### config.mk
export PLATFORM = ihp-sg13g2
export DESIGN_NAME = key_beep_gen
export DESIGN_NICKNAME = d
export VERILOG_FILES = /design/src/rtl/key_beep_pkg.sv /design/src/rtl/beep_tone_div.sv /design/src/rtl/key_beep_gen.sv
export SDC_FILE = /design/constraint.sdc
export NUM_CORES = 1
export LEC_CHECK = 0
export BUFFER_PORTS_ARGS = -buffer_cell sg13g2_buf_4
export CORE_MARGIN = 24
export CORE_UTILIZATION = 24
export CTS_BUF_LIST = sg13g2_buf_4
export CTS_CLUSTER_SIZE = 5
export DETAILED_ROUTE_END_ITERATION = 6
export GPL_ROUTABILITY_DRIVEN = 0
export SLEW_MARGIN = 20
export SYNTH_ARGS = -nofsm -noshare
export SYNTH_HDL_FRONTEND = slang
export SYNTH_SLANG_ARGS = --single-unit
### constraint.sdc
create_clock -name clk -period 1.2 [get_ports clk]
set_input_delay 0.24 -clock clk [delete_from_list [all_inputs] [get_ports clk]]
set_output_delay 0.24 -clock clk [all_outputs]
set_load 0.03 [all_outputs]
### src/rtl/key_beep_pkg.sv
`default_nettype none
// ============================================================================
// Module      : key_beep_pkg
// Description : State encoding and default timing constants for key_beep_gen.
// Revision    : 1.0 - initial release
// ============================================================================
package key_beep_pkg;

    typedef enum logic [1:0] {
        ST_IDLE = 2'd0,
        ST_ON   = 2'd1,
        ST_GAP  = 2'd2
    } beep_state_t;

    localparam int C_KEY_W      = 4;
    localparam int C_TIME_BEEP  = 5000000;
    localparam int C_TIME_GAP   = 5000000;
    localparam int C_TONE_HALF  = 12500;

endpackage
`default_nettype wire

### src/rtl/beep_tone_div.sv
`default_nettype none
// ============================================================================
// Module      : beep_tone_div
// Description : Square-wave tone divider for a passive buzzer; output is low
//               for the first TONE_HALF enabled cycles, and idles high.
// Revision    : 1.0 - initial release
// ============================================================================
module beep_tone_div #(
    parameter int TONE_HALF = 12500
) (
    input  logic clk,
    input  logic rst_n,
    input  logic en,
    output logic tone_n
);

    localparam int C_PH_W = (TONE_HALF > 1) ? $clog2(TONE_HALF) : 1;
    localparam logic [C_PH_W-1:0] C_PH_LAST = C_PH_W'(TONE_HALF - 1);

    logic [C_PH_W-1:0] r_ph_cnt;
    logic              r_ph;
    logic              r_tone_n;

    // Dropping en restarts the phase so every ON window begins with a low half.
    always_ff @(posedge clk or negedge rst_n) begin
        if (!rst_n) begin
            r_ph_cnt <= '0;
            r_ph     <= 1'b0;
            r_tone_n <= 1'b1;
        end else if (!en) begin
            r_ph_cnt <= '0;
            r_ph     <= 1'b0;
            r_tone_n <= 1'b1;
        end else begin
            r_tone_n <= r_ph;
            if (r_ph_cnt == C_PH_LAST) begin
                r_ph_cnt <= '0;
                r_ph     <= ~r_ph;
            end else begin
                r_ph_cnt <= r_ph_cnt + C_PH_W'(1);
            end
        end
    end

    assign tone_n = r_tone_n;

endmodule
`default_nettype wire

### src/rtl/key_beep_gen.sv
`default_nettype none
// ============================================================================
// Module      : key_beep_gen
// Description : Plays key i as (i+1) beeps with a one-deep pending queue.
//               Define BEEP_TONE_EN for a passive buzzer (toggled tone).
// Revision    : 1.0 - initial release
// ============================================================================
module key_beep_gen
    import key_beep_pkg::*;
#(
    parameter int KEY_W     = C_KEY_W,
    parameter int TIME_BEEP = C_TIME_BEEP,
    parameter int TIME_GAP  = C_TIME_GAP,
    parameter int TONE_HALF = C_TONE_HALF
) (
    input  logic             clk,
    input  logic             rst_n,
    input  logic [KEY_W-1:0] key_vld,
    output logic             buzzer_n,
    output logic             busy,
    output logic             drop
);

    localparam int C_CNT_MAX = (TIME_BEEP > TIME_GAP) ? TIME_BEEP : TIME_GAP;
    localparam int C_CNT_W   = (C_CNT_MAX > 1) ? $clog2(C_CNT_MAX) : 1;
    localparam int C_REM_W   = $clog2(KEY_W + 1);
    localparam logic [C_CNT_W-1:0] C_BEEP_LAST = C_CNT_W'(TIME_BEEP - 1);
    localparam logic [C_CNT_W-1:0] C_GAP_LAST  = C_CNT_W'(TIME_GAP - 1);

    if (KEY_W < 1 || TIME_BEEP < 1 || TIME_GAP < 1 || TONE_HALF < 1) begin : g_param_check
        $error("key_beep_gen: KEY_W and timing parameters must be >= 1");
    end

    beep_state_t        r_state;
    logic [C_CNT_W-1:0] r_cnt;
    logic [C_REM_W-1:0] r_remain;
    logic               r_pend_vld;
    logic [C_REM_W-1:0] r_pend_rem;
    logic               r_drop;

    logic               w_trig;
    logic               w_multi;
    logic [C_REM_W-1:0] w_trig_rem;
    logic               w_gap_end;
    logic               w_direct;

    // Lowest set index wins; beep count is index + 1.
    always_comb begin
        w_trig_rem = '0;
        for (int i = KEY_W - 1; i >= 0; i--) begin
            if (key_vld[i]) begin
                w_trig_rem = C_REM_W'(i + 1);
            end
        end
    end

    assign w_trig    = |key_vld;
    assign w_multi   = |(key_vld & (key_vld - KEY_W'(1)));
    assign w_gap_end = (r_state == ST_GAP) && (r_cnt == C_GAP_LAST);
    assign w_direct  = w_gap_end && (r_remain == '0) && !r_pend_vld;

    always_ff @(posedge clk or negedge rst_n) begin
        if (!rst_n) begin
            r_state    <= ST_IDLE;
            r_cnt      <= '0;
            r_remain   <= '0;
            r_pend_vld <= 1'b0;
            r_pend_rem <= '0;
            r_drop     <= 1'b0;
        end else begin
            r_drop <= w_multi;
            r_cnt  <= r_cnt + C_CNT_W'(1);

            case (r_state)
                ST_IDLE: begin
                    r_cnt <= '0;
                    if (w_trig) begin
                        r_state  <= ST_ON;
                        r_remain <= w_trig_rem;
                    end
                end
                ST_ON: begin
                    if (r_cnt == C_BEEP_LAST) begin
                        r_state  <= ST_GAP;
                        r_cnt    <= '0;
                        r_remain <= r_remain - C_REM_W'(1);
                    end
                end
                ST_GAP: begin
                    if (w_gap_end) begin
                        r_cnt <= '0;
                        if (r_remain != '0) begin
                            r_state <= ST_ON;
                        end else if (r_pend_vld) begin
                            r_state    <= ST_ON;
                            r_remain   <= r_pend_rem;
                            r_pend_vld <= 1'b0;
                        end else if (w_trig) begin
                            r_state  <= ST_ON;
                            r_remain <= w_trig_rem;
                        end else begin
                            r_state <= ST_IDLE;
                        end
                    end
                end
                default: begin
                    r_state <= ST_IDLE;
                    r_cnt   <= '0;
                end
            endcase

            // A trigger while busy queues once; a full queue discards it.
            if (w_trig && (r_state != ST_IDLE) && !w_direct) begin
                if (!r_pend_vld) begin
                    r_pend_vld <= 1'b1;
                    r_pend_rem <= w_trig_rem;
                end else begin
                    r_drop <= 1'b1;
                end
            end
        end
    end

    assign busy = (r_state != ST_IDLE);
    assign drop = r_drop;

`ifdef BEEP_TONE_EN
    logic w_tone_n;

    beep_tone_div #(
        .TONE_HALF (TONE_HALF)
    ) u_tone_div (
        .clk    (clk),
        .rst_n  (rst_n),
        .en     (r_state == ST_ON),
        .tone_n (w_tone_n)
    );

    assign buzzer_n = w_tone_n;
`else
    logic r_buzzer_n;

    always_ff @(posedge clk or negedge rst_n) begin
        if (!rst_n) begin
            r_buzzer_n <= 1'b1;
        end else begin
            r_buzzer_n <= (r_state != ST_ON);
        end
    end

    assign buzzer_n = r_buzzer_n;
`endif

endmodule
`default_nettype wire

# After elaboration in Yosys (flattened, before gate mapping)
# Cells that the tools add are included.
op_classes:
  add_sub_neg: 3
  eq_ne: 8
  muxes: 27
  bitwise_logic: 2
  reduce_logical: 17
op_table:
  columns: ["op", "count"]
  rows:
  - ["23-bit two-way mux", 2]
  - ["23-bit one-hot mux with 2 select lines", 1]
  - ["3-bit two-way mux", 9]
  - ["23-bit by 1-bit adder with 23-bit output, second input constant", 1]
  - ["23-bit equality test, second input constant", 1]
  - ["1-bit two-way mux", 10]
  - ["3-bit one-hot mux with 3 select lines", 1]
  - ["2-bit != test, second input constant", 4]
  - ["4-bit OR reduction", 2]
  - ["2-bit two-way mux", 3]
  - ["2-bit one-hot mux with 3 select lines", 1]
  - ["3-bit nonzero test", 2]
  - ["1-bit logical AND", 5]
  - ["4-bit bitwise AND", 1]
  - ["4-bit AND reduction", 1]
  - ["4-bit by 1-bit subtractor with 4-bit output, second input constant", 1]
  - ["3-bit logical NOT", 1]
  - ["3-bit AND reduction", 1]
  - ["3-bit by 1-bit subtractor with 3-bit output, second input constant", 1]
  - ["2-bit by 1-bit equality test with 1-bit output, second input constant", 1]
  - ["2-bit equality test, second input constant", 1]
  - ["1-bit logical NOT", 2]
  - ["2-bit logical NOT", 1]
  - ["2-bit by 1-bit != test with 1-bit output, second input constant", 1]
  - ["other kinds (3)", 3]
word_totals:
  register_bits: 34
  inputBits: 6
  out_inout_bits: 3

# Longest topological paths before layout
# Gate-level depths: netlist of the first run.
logic_depth:
  word_depth: 9
  mapped_depth: 7
  mapped_depth_nobuf: 6

# Least setup slack after synthesis of the first run
# Ideal clock, no wire load.
synth_path:
  kind: "flip-flop to flip-flop"
  startpoint: "register r_cnt[0]"
  endpoint: "register r_cnt[22]"
  t_arrival_ns: 1.176
  required_time_ns: 1.077
  setup_slack_ns: -0.099
  stages_incl_launch_ff: 8
  n_path_buf: 1
  path_cell_list: "dfrbpq_1 > and4_2 > and4_1 > buf_8 > nand4_1 > nor3_1 > xnor2_1 > nor2_1"
synth_via:
  elab_chain_len: 4
synth_rtl:
  columns: ["item", "line", "rtl"]
  rows:
  - ["from (decl)", "key_beep_gen.sv:35", "logic [C_CNT_W-1:0] r_cnt;"]
  - ["from (signal assigned)", "key_beep_gen.sv:72", "r_cnt <= r_cnt + C_CNT_W'(1);"]
  - ["parallel branches: the longest is 3 deep, another holds 23-bit by 1-bit adder with 23-bit output", null, null]
  - ["23-bit one-hot mux with 2 select lines *", "key_beep_gen.sv:74", "case (r_state)"]
# Mark *: on every way between the ends.
# A chain may end at the register's enable or synchronous reset.

# Worst setup path in the final report of the first run
layout_path:
  startpoint: "register r_cnt[1]"
  endpoint: "register r_pend_rem[1]"
layout_via:
  elab_chain_len: 7
layout_rtl:
  columns: ["item", "line", "rtl"]
  rows:
  - ["23-bit equality test", "key_beep_gen.sv:59", "assign w_gap_end = (r_state == ST_GAP) && (r_cnt == C_GAP_LAST);"]
  - ["1-bit logical AND", "key_beep_gen.sv:59", null]
  - ["1-bit logical AND (2 in a row)", "key_beep_gen.sv:60", "assign w_direct = w_gap_end && (r_remain == '0) && !r_pend_vld;"]
  - ["1-bit logical NOT", "key_beep_gen.sv:113", "if (w_trig && (r_state != ST_IDLE) && !w_direct) begin"]
  - ["1-bit logical AND", "key_beep_gen.sv:113", null]
  - ["2-bit AND reduction (no line)", null, null]
  - ["to (signal assigned)", "key_beep_gen.sv:116", "r_pend_rem <= w_trig_rem;"]
  - ["to (decl)", "key_beep_gen.sv:38", "logic [C_REM_W-1:0] r_pend_rem;"]
# No other way between the ends.

==> results of run 1 <==
[logic make-up (layout without fill, tap and decap cells)]
| logic type | Yosys count | in the layout | share of synthesized area [%] |
|---|---|---|---|
| AOI/OAI and AO/OA | 26 | 26 | 7.788 |
| muxes | 7 | 7 | 3.867 |
| DFF | 34 | 34 | 50.72 |
| buffers and inverters | 13 | 90 | 2.983 |
| and+or+nand+nor | 95 | 95 | 24.48 |
| xor gates and xnor gates | 23 | 23 | 10.17 |
[flip-flops by register name (all words and copies together) (netlist names)]
register,count
r_remain,3
r_pend_vld,1
r_pend_rem,3
drop,1
r_state,2
r_cnt,23
buzzer_n,1
[final cells by class]
cell class | count | area (µm²) | area share (%)
timing repair buffer | 67 | 589.7 | 14.52
clock inverter | 7 | 38.10 | 0.9383
sequential | 34 | 1673 | 41.20
multi-input combinational | 151 | 1591 | 39.19
inverter | 7 | 38.10 | 0.9383
clock buffer | 9 | 130.6 | 3.217
[metal layers]
metal   GRT usage, %  up-vias  routed length, µm
Metal3         5.173        6               2479
Metal5             0        -                  0
Metal2         7.036      653               3067
Metal1             -      841                  -
Metal4             0        0                 34
[power by group]
group	switching, mW	internal [mW]
clock network	0.285	0.292
registers	0.0352	1.68
logic	0.165	0.177
[cell usage in the layout, fill, tap and decap left out, drive strengths merged, types with 5 or more instances in the layout]
master  count
a21oi      11
and2        5
buf        76
dfrbpq     34
inv        14
mux2        7
nand2      13
nand2b      7
nand3       6
nand4       5
nor2       40
nor2b       5
nor3        6
o21ai       9
xnor2      11
xor2       12
[per-stage QoR]
step	power, mW	hold slack, ns	setup slack [ns]	instances
6_report	2.637	0.2063	-0.07369	275
5_1_grt	2.759	0.1863	-0.1783	275
4_1_cts	2.649	0.1965	-0.06812	270
3_5_place_dp	2.058	0.3097	-0.1099	247
3_3_place_gp	2.044	0.3112	-0.04117	247
2_1_floorplan	1.929	0.2593	-0.03783	198
[critical path, cell delays in order, from the launching register on]
cell,delay [ns]
dfrbpq_1,0.18
and4_2,0.20
and2_1,0.11
nand4_1,0.13
buf_4,0.12
o21ai_1,0.08
a21o_1,0.16
mux2_1,0.17
[final timing paths]
check / start / endpoint / slack (ns) / cells after the start
setup / recovery: r_cnt[1] / r_pend_rem[1] / -0.07 / 7
hold / removal: rst_n / r_pend_rem[2] / 0.21 / 1
setup reg to reg: r_cnt[1] / r_pend_rem[1] / -0.07 / 7
hold reg to reg: r_pend_rem[0] / r_pend_rem[0] / 0.32 / 1
max in group asynchronous: rst_n / r_cnt[16] / 0.68 / 2
min in group clk: key_vld[1] / drop / 0.21 / 3
[repair_timing]
item / CTS / global route
setup buffers: 7 / 7
hold buffers: 0 / 0
pin swaps: 4 / 15
endpoints found under the setup margin: 9 / 21
gates resized for setup: 5 / 17
==> impl_metrics.env, run 1 <==
export IMPL_via_per_inst=5.455
export IMPL_cp_required_ns=1.31
export IMPL_antenna_found_initial=0
export IMPL_grt_overflow_total=0
export IMPL_tns_ns=-0.3314
export IMPL_critPathLaunchType="register"
export IMPL_std_cell_rows=30
export IMPL_n_fill_cell=906
export IMPL_status="finished with violations"
export IMPL_vias=1500
export IMPL_initial_core_util_pct=24.83
export IMPL_n_antenna_cell=0
export IMPL_worstPathArrival_ns=1.38
export IMPL_area_delta_synth_final_pct=23.65
export IMPL_syn_area_um2=3284
export IMPL_final_core_util_pct=30.70
export IMPL_grt_pass1_vias=1604
export IMPL_drt_wirelength_per_cell_um=20.30
export IMPL_drt_iter0_markers=45
export IMPL_clockBufferDepth=2
export IMPL_synth_area_leaders="dfrbpq_1, nor2_1, xor2_1"
export IMPL_postPlaceCellArea_um2=3703
export IMPL_totalWireLength_um=5582
export IMPL_synth_top_area_share_pct=50.72
export IMPL_synth_cell_type_count=26
export IMPL_yosysWarnings=1
export IMPL_port_buffers=8
export IMPL_cap_violations=0
export IMPL_worst_slack_ns=-0.07369
export IMPL_cts_root_buf="buf_4"
export IMPL_drv_fanout=0
export IMPL_skew_ns=0.01148
export IMPL_yosys_most_used_dff="dfrbpq_1"
export IMPL_fin_nets=276
export IMPL_period_share_pct=106.1
export IMPL_irDropWorstVdd_mv=3.714
export IMPL_worstPathMaxFanout=4
export IMPL_htreeDepth=3
export IMPL_dp_hpwl_um=4108
export IMPL_drc=0
export IMPL_syn_inst=198
export IMPL_cts_made_buffers=9
export IMPL_grt_max_degree=9
export IMPL_path_clk_slew_ns=0.05
export IMPL_synthTopCellsByCount="nor2_1, dfrbpq_1, nand2_1, xor2_1"
export IMPL_p_per_area_nw_per_um2=649.3
export IMPL_drtAntennaViolNets=0
export IMPL_grt_pass1_wl_um=9158
export IMPL_dieArea_um2=27220
export IMPL_slew_viol_final=0
export IMPL_layout_min_cycle_time_ns=1.274
export IMPL_drtPass1Iterations=4
export IMPL_worstMarginPinSlew_ns=0.2615
export IMPL_grt_setup_unrepaired="yes"
export IMPL_die_x_um=165.0
export IMPL_synth_avg_cell_area_um2=16.59
export IMPL_crit_path_end_kind="register"
export IMPL_syn_nets=204
export IMPL_clock_fmax_mhz=785.1
export IMPL_yosysMostFrequentCell="nor2_1"
export IMPL_die_h_um=165.0
export IMPL_taps=0
export IMPL_hold_path_class="input pin to async pin"
export IMPL_hold_viol=0
export IMPL_violations="setup timing"
export IMPL_tritoncts="built"
export IMPL_critical_path_class="register to register"
export IMPL_grtUsageTotal_pct=3.004
export IMPL_clock_sinks=34
export IMPL_yosysSeqAreaShare_pct=50.72
export IMPL_setup_violations_final=8
export IMPL_synth_largest_area_cell="dfrbpq_1"
export IMPL_io_pins=9
export IMPL_core_area_um2=13230
export IMPL_insertion_delay_ns=0.23
export IMPL_p_leak_nw=586.7
export IMPL_synth_seq_cells=34
export IMPL_maxSlewHeadroom_pct=89.57
export IMPL_drive_gt1_share_pct=17.45
export IMPL_final_area_um2=4061
Power figures use the tool's default switching activity.
==> run 2: changes to the inputs <==
--- a/config.mk
+++ b/config.mk
@@ -13,5 +13,5 @@
 export DETAILED_ROUTE_END_ITERATION = 6
 export GPL_ROUTABILITY_DRIVEN = 0
-export SLEW_MARGIN = 20
+export SLEW_MARGIN = 15
 export SYNTH_ARGS = -nofsm -noshare
 export SYNTH_HDL_FRONTEND = slang
==> constraint.sdc (replaced) <==
create_clock -name clk -period 1.2 [get_ports clk]
set_input_delay 0.12 -clock clk [delete_from_list [all_inputs] [get_ports clk]]
set_output_delay 0.12 -clock clk [all_outputs]
set_load 0.03 [all_outputs]
==> run 2 against run 1 <==
  * The flow still finishes with violations (setup timing)
  * Via count is 0.33% lower
  * Sequential cell count stayed put
  * Fmax is 1.1% lower
  * Register-to-register slack hardly changed
  * Die area stayed put
  * Critical path depth stayed put
  * Sequential share of layout area is 0.70 points higher
  * Setup slack worse by 0.014 ns
  * Count of clock-buffer cells in the layout stayed put
==> impl_metrics.env, run 2 (synthesized netlist as in run 1, its figures left out) <==
export IMPL_drt_wirelength_per_cell_um=19.75
export IMPL_hold_viol=0
export IMPL_dieArea_um2=27220
export IMPL_critical_path_class="register to register"
export IMPL_grt_pass1_vias=1532
export IMPL_crit_path_end_kind="register"
export IMPL_initial_core_util_pct=24.83
export IMPL_hold_buffers=0
export IMPL_fin_nets=270
export IMPL_final_area_um2=3984
export IMPL_slowest_stage="and4_2"
export IMPL_grt_setup_unrepaired="yes"
export IMPL_critPathLaunchType="register"
export IMPL_tritoncts="built"
export IMPL_worstPathArrival_ns=1.39
export IMPL_cap_violations=0
export IMPL_path_clk_slew_ns=0.04
export IMPL_grt_overflow_total=0
export IMPL_htreeDepth=3
export IMPL_cts_made_buffers=9
export IMPL_hold_path_class="input pin to register"
export IMPL_grtUsageTotal_pct=2.985
export IMPL_io_pins=9
export IMPL_largestRegisters="r_cnt: 23 flops, r_pend_rem: 3 flops, r_remain: 3 flops"
export IMPL_p_per_area_nw_per_um2=658.5
export IMPL_std_cell_rows=30
export IMPL_drive_gt1_share_pct=15.24
export IMPL_drt_metal2_wl_um=2831
export IMPL_grt_max_degree=9
export IMPL_maxSlewHeadroom_pct=89.01
export IMPL_whs_ns=0.08139
export IMPL_mostFrequentLayoutCells="buf_1, nor2_1, dfrbpq_1"
export IMPL_irDropWorstVdd_mv=5.107
export IMPL_n_fill_cell=908
export IMPL_violations="setup timing"
export IMPL_clock_fmax_mhz=776.8
export IMPL_regMostFlops="r_cnt"
export IMPL_drtAntennaViolNets=0
export IMPL_dp_hpwl_um=4071
export IMPL_totalWireLength_um=5313
export IMPL_skew_ns=0.01012
export IMPL_drc=0
export IMPL_slew_viol_final=0
export IMPL_area_delta_synth_final_pct=21.33
export IMPL_drv_fanout=0
export IMPL_taps=0
export IMPL_worstMarginPinSlew_ns=0.2755
export IMPL_die_x_um=165.0
export IMPL_period_share_pct=107.3
export IMPL_postPlaceCellArea_um2=3703
export IMPL_insertion_delay_ns=0.23
export IMPL_final_common_cell="buf_1"
export IMPL_antenna_found_initial=0
export IMPL_drtPass1Iterations=4
export IMPL_worst_slack_ns=-0.08732
export IMPL_port_buffers=8
export IMPL_clockBufferDepth=2
export IMPL_clock_sinks=34
export IMPL_worstPathMaxFanout=4
export IMPL_pre_cts_slack_ns=-0.1034
export IMPL_cp_required_ns=1.31
export IMPL_cts_root_buf="buf_4"
export IMPL_largest_reg_flops=23
export IMPL_wl_metal3_um=2384
export IMPL_slowest_delay_ns=0.21
export IMPL_n_antenna_cell=0
export IMPL_setup_violations_final=10
export IMPL_p_leak_nw=589.8
export IMPL_wl_metal4_um=97
export IMPL_grt_pass1_wl_um=9000
export IMPL_core_area_um2=13230
export IMPL_drt_iter0_markers=83
export IMPL_die_h_um=165.0
export IMPL_via_per_inst=5.558
export IMPL_status="finished with violations"
export IMPL_layout_min_cycle_time_ns=1.287
export IMPL_vias=1495
export IMPL_crit_chain="and4_2 > and2_1 > nand4_1 > buf_4 > o21ai_1 > a21o_1 > mux2_1"
## run 2: worst max-delay path: cells and delay by family, from the launching register on
| family | cells | cell delay, ns |
|---|---|---|
| multiplexers | 1 | 0.17 |
| AO/OA/AOI/OAI | 2 | 0.26 |
| buffers and inverters | 1 | 0.12 |
| flip-flops | 1 | 0.18 |
| AND/OR/NAND/NOR | 3 | 0.45 |
## run 2: per-stage QoR
step	utilization, %	TNS, ns	instances	total power [mW]
floorplan	-	-0.1798	198	1.929
global placement	28.00	-0.3140	247	2.045
detailed placement	28.00	-0.5398	247	2.051
CTS	29.75	-0.2178	269	2.639
global route	30.12	-1.711	269	2.749
finish	30.12	-0.4029	269	2.624
## run 2: worst paths after layout
check / startpoint / to / slack (ns) / cells after the start
setup / recovery: r_cnt[3] / r_pend_rem[2] / -0.09 / 7
hold / removal: key_vld[1] / drop / 0.08 / 3
setup reg to reg: r_cnt[3] / r_pend_rem[2] / -0.09 / 7
hold reg to reg: r_pend_rem[0] / r_pend_rem[0] / 0.32 / 1
max in group asynchronous: rst_n / r_cnt[17] / 0.70 / 3
min in group asynchronous: rst_n / r_pend_vld / 0.10 / 1
## run 2: layer usage
| metal | up-vias | part of all wire (%) | track usage (%) |
|---|---|---|---|
| Metal2 | 647 | 53 | 7.474 |
| Metal1 | 829 | - | - |
| Metal4 | 0 | 1.8 | 0 |
| Metal3 | 19 | 45 | 4.768 |
| Metal5 | - | 0 | 0 |
## run 2: layout make-up
type / count / area [µm²] / share of cell area [%]
Sequential cell: 34 / 1669 / 41.89
Clock buffer: 9 / 130.6 / 3.279
Timing Repair Buffer: 61 / 542.5 / 13.62
Inverter: 7 / 38.10 / 0.9563
Clock inverter: 7 / 38.10 / 0.9563
Multi-Input combinational cell: 151 / 1566 / 39.30
## run 2: power breakdown
part	internal, mW	switching [mW]	total, mW
logic	0.169	0.151	0.321
registers	1.68	0.0350	1.72
clock network	0.292	0.295	0.588
total	2.14	0.481	2.62
## run 2: what timing repair did
action / CTS / global route
pin swaps: 5 / 17
resized for setup: 3 / 12
setup buffers: 6 / 1
setup endpoints to repair: 10 / 20
==> run 3: changes to the inputs <==
- BUFFER_PORTS_ARGS: -buffer_cell sg13g2_buf_4 -> unset
- CORE_ASPECT_RATIO: unset -> 1.2
- DONT_BUFFER_PORTS: unset -> 1
==> run 3 against run 2 <==
  * The flow finishes with violations (fanout limit, setup timing)
  * Design area decreased by 0.32%
  * Non-clock buffer count shrank 6
  * Clock power down 3%
  * Sequential power about the same
  * First-iteration DRC count is 13% lower
  * Clock skew decreased by 0.0043 ns
  * Global-route usage hardly changed
  * Critical path type unchanged
  * Largest cell class unchanged
  * Largest power group unchanged
  * Highest routed layer unchanged
==> impl_metrics.env, run 3 (synthesized netlist as in run 1, its figures left out) <==
export IMPL_worstMarginPinSlew_ns=0.4114
export IMPL_port_buffers=0
export IMPL_worstPathArrival_ns=1.36
export IMPL_grt_setup_unrepaired="yes"
export IMPL_worst_slack_ns=-0.05658
export IMPL_cp_required_ns=1.31
export IMPL_wl_metal3_um=2348
export IMPL_n_antenna_cell=0
export IMPL_intPower_mw=2.146
export IMPL_violations="fanout limit, setup timing"
export IMPL_grt_pass1_wl_um=9280
export IMPL_regMostFlops="r_cnt"
export IMPL_slew_viol_final=0
export IMPL_tritoncts="built"
export IMPL_n_fill_cell=896
export IMPL_dieArea_um2=27260
export IMPL_switching_share_pct=18.13
export IMPL_status="finished with violations"
export IMPL_largest_reg_flops=23
export IMPL_p_seq_share_pct=65.6
export IMPL_totalWireLength_um=5618
export IMPL_mostFrequentLayoutCells="buf_1, nor2_1, dfrbpq_1"
export IMPL_std_cell_rows=33
export IMPL_path_buf_inv=2
export IMPL_pre_cts_slack_ns=-0.1521
export IMPL_wl_metal4_um=66
export IMPL_worstPathMaxFanout=4
export IMPL_insertion_delay_ns=0.23
export IMPL_fin_nets=264
export IMPL_drt_iter0_markers=72
export IMPL_drtAntennaViolNets=0
export IMPL_dp_hpwl_um=3758
export IMPL_maxSlewHeadroom_pct=83.59
export IMPL_hold_path_class="input pin to register"
export IMPL_crit_path_end_kind="register"
export IMPL_antenna_found_initial=0
export IMPL_cts_root_buf="buf_4"
export IMPL_die_h_um=176.1
export IMPL_vias=1514
export IMPL_drt_wirelength_per_cell_um=21.36
export IMPL_slowest_stage="and4_2"
export IMPL_initial_core_util_pct=24.71
export IMPL_drc=0
export IMPL_skew_ns=0.005874
export IMPL_via_per_inst=5.757
export IMPL_cap_violations=0
export IMPL_p_leak_nw=599.3
export IMPL_drive_gt1_share_pct=14.07
export IMPL_p_comb_share_pct=12.6
export IMPL_final_common_cell="buf_1"
export IMPL_switching_power_uw=475.3
export IMPL_postPlaceCellArea_um2=3565
export IMPL_critical_path_class="register to register"
export IMPL_hold_viol=0
export IMPL_path_clk_slew_ns=0.04
export IMPL_cpLargestDelayFamily="simple AND/OR/NAND/NOR gates"
export IMPL_grt_max_degree=33
export IMPL_final_area_um2=3972
export IMPL_grt_overflow_total=0
export IMPL_die_x_um=154.8
export IMPL_grt_pass1_vias=1609
export IMPL_top_layer_used="Metal4"
export IMPL_setup_violations_final=13
export IMPL_p_per_area_nw_per_um2=660.1
export IMPL_grtUsageTotal_pct=3.008
export IMPL_drtPass1Iterations=4
export IMPL_drt_metal2_wl_um=3204
export IMPL_crit_top_cell="and4_2"
export IMPL_r2r_slack_ns=-0.06
export IMPL_clock_sinks=34
export IMPL_largestRegisters="r_cnt: 23 flops, r_pend_rem: 3 flops, r_remain: 3 flops"
export IMPL_period_share_pct=104.7
export IMPL_critPathLaunchType="register"
export IMPL_clock_power_share_pct=21.8
export IMPL_slowest_delay_ns=0.20
export IMPL_io_pins=9
export IMPL_core_area_um2=13290
export IMPL_taps=0
export IMPL_clock_fmax_mhz=795.8
export IMPL_area_delta_synth_final_pct=20.94
export IMPL_layout_min_cycle_time_ns=1.257
export IMPL_cts_made_buffers=9
export IMPL_clockBufferDepth=2
export IMPL_irDropWorstVdd_mv=3.612
export IMPL_crit_chain="and4_2 > buf_1 > and4_2 > nand4_1 > buf_2 > nor2_2 > nand2_2 > mux2_1"
export IMPL_htreeDepth=3
export IMPL_drv_fanout=2
[run 3: worst register-to-register path, stage by stage (launching register included)]
cell      delay (ns)
dfrbpq_2        0.19
and4_2          0.20
buf_1           0.09
and4_2          0.18
nand4_1         0.09
buf_2           0.12
nor2_2          0.08
nand2_2         0.06
mux2_1          0.13
[run 3: area by class of cell]
cell class	count	area, µm²	area share [%]
clock inverters	7	38.10	0.9593
multi-input cells	151	1595	40.16
flip-flops and latches	34	1669	42.03
inverters	7	38.10	0.9593
clock buffers	9	130.6	3.289
repair buffers	55	500.8	12.61
[run 3: what timing repair did]
| item | in CTS | in global routing |
|---|---|---|
| pin swaps | 11 | 9 |
| setup buffers | 5 | 1 |
| hold buffers | 1 | 4 |
| endpoints found under the setup margin | 15 | 25 |
| gates resized for setup | 14 | 7 |
| hold endpoints to repair | 3 | 11 |
[run 3: metrics by stage]
step                      total power, mW  TNS, ns  util (%)  std cells  hold slack [ns]
final                               2.622  -0.2966     29.88        263          0.02926
after global routing                2.749   -2.438     29.88        263          0.01280
after CTS                           2.604  -0.5308     29.05        258         0.003417
after detailed placement            2.022   -1.060     26.82        236           0.2378
after global placement              2.008  -0.7435     26.82        236           0.2382
after floorplan                     1.929  -0.1798         -        198           0.2170
[run 3: worst paths after layout]
check                         startpoint  cells past startpoint            end
setup / recovery                r_cnt[2]                      8      r_cnt[21]
hold / removal                key_vld[1]                      2           drop
setup reg to reg                r_cnt[2]                      8      r_cnt[21]
hold reg to reg            r_pend_rem[1]                      1  r_pend_rem[1]
max in group asynchronous          rst_n                      1      r_cnt[10]
min in group asynchronous          rst_n                      1     r_pend_vld
[run 3: power by group through the flow]
stage               Sequential [mW]  Clock (mW)  Combinational [mW]
global placement               1.73           0               0.273
detailed placement             1.74           0               0.285
CTS                            1.72       0.593               0.292
finish                         1.72       0.571               0.331
global route                   1.73       0.648               0.373
floorplan                      1.75           0               0.178
[run 3: metal layers]
metal / up-vias / track usage (%)
Metal1: 818 / -
Metal5: - / 0
Metal3: 14 / 4.847
Metal4: 0 / 0
Metal2: 682 / 7.468
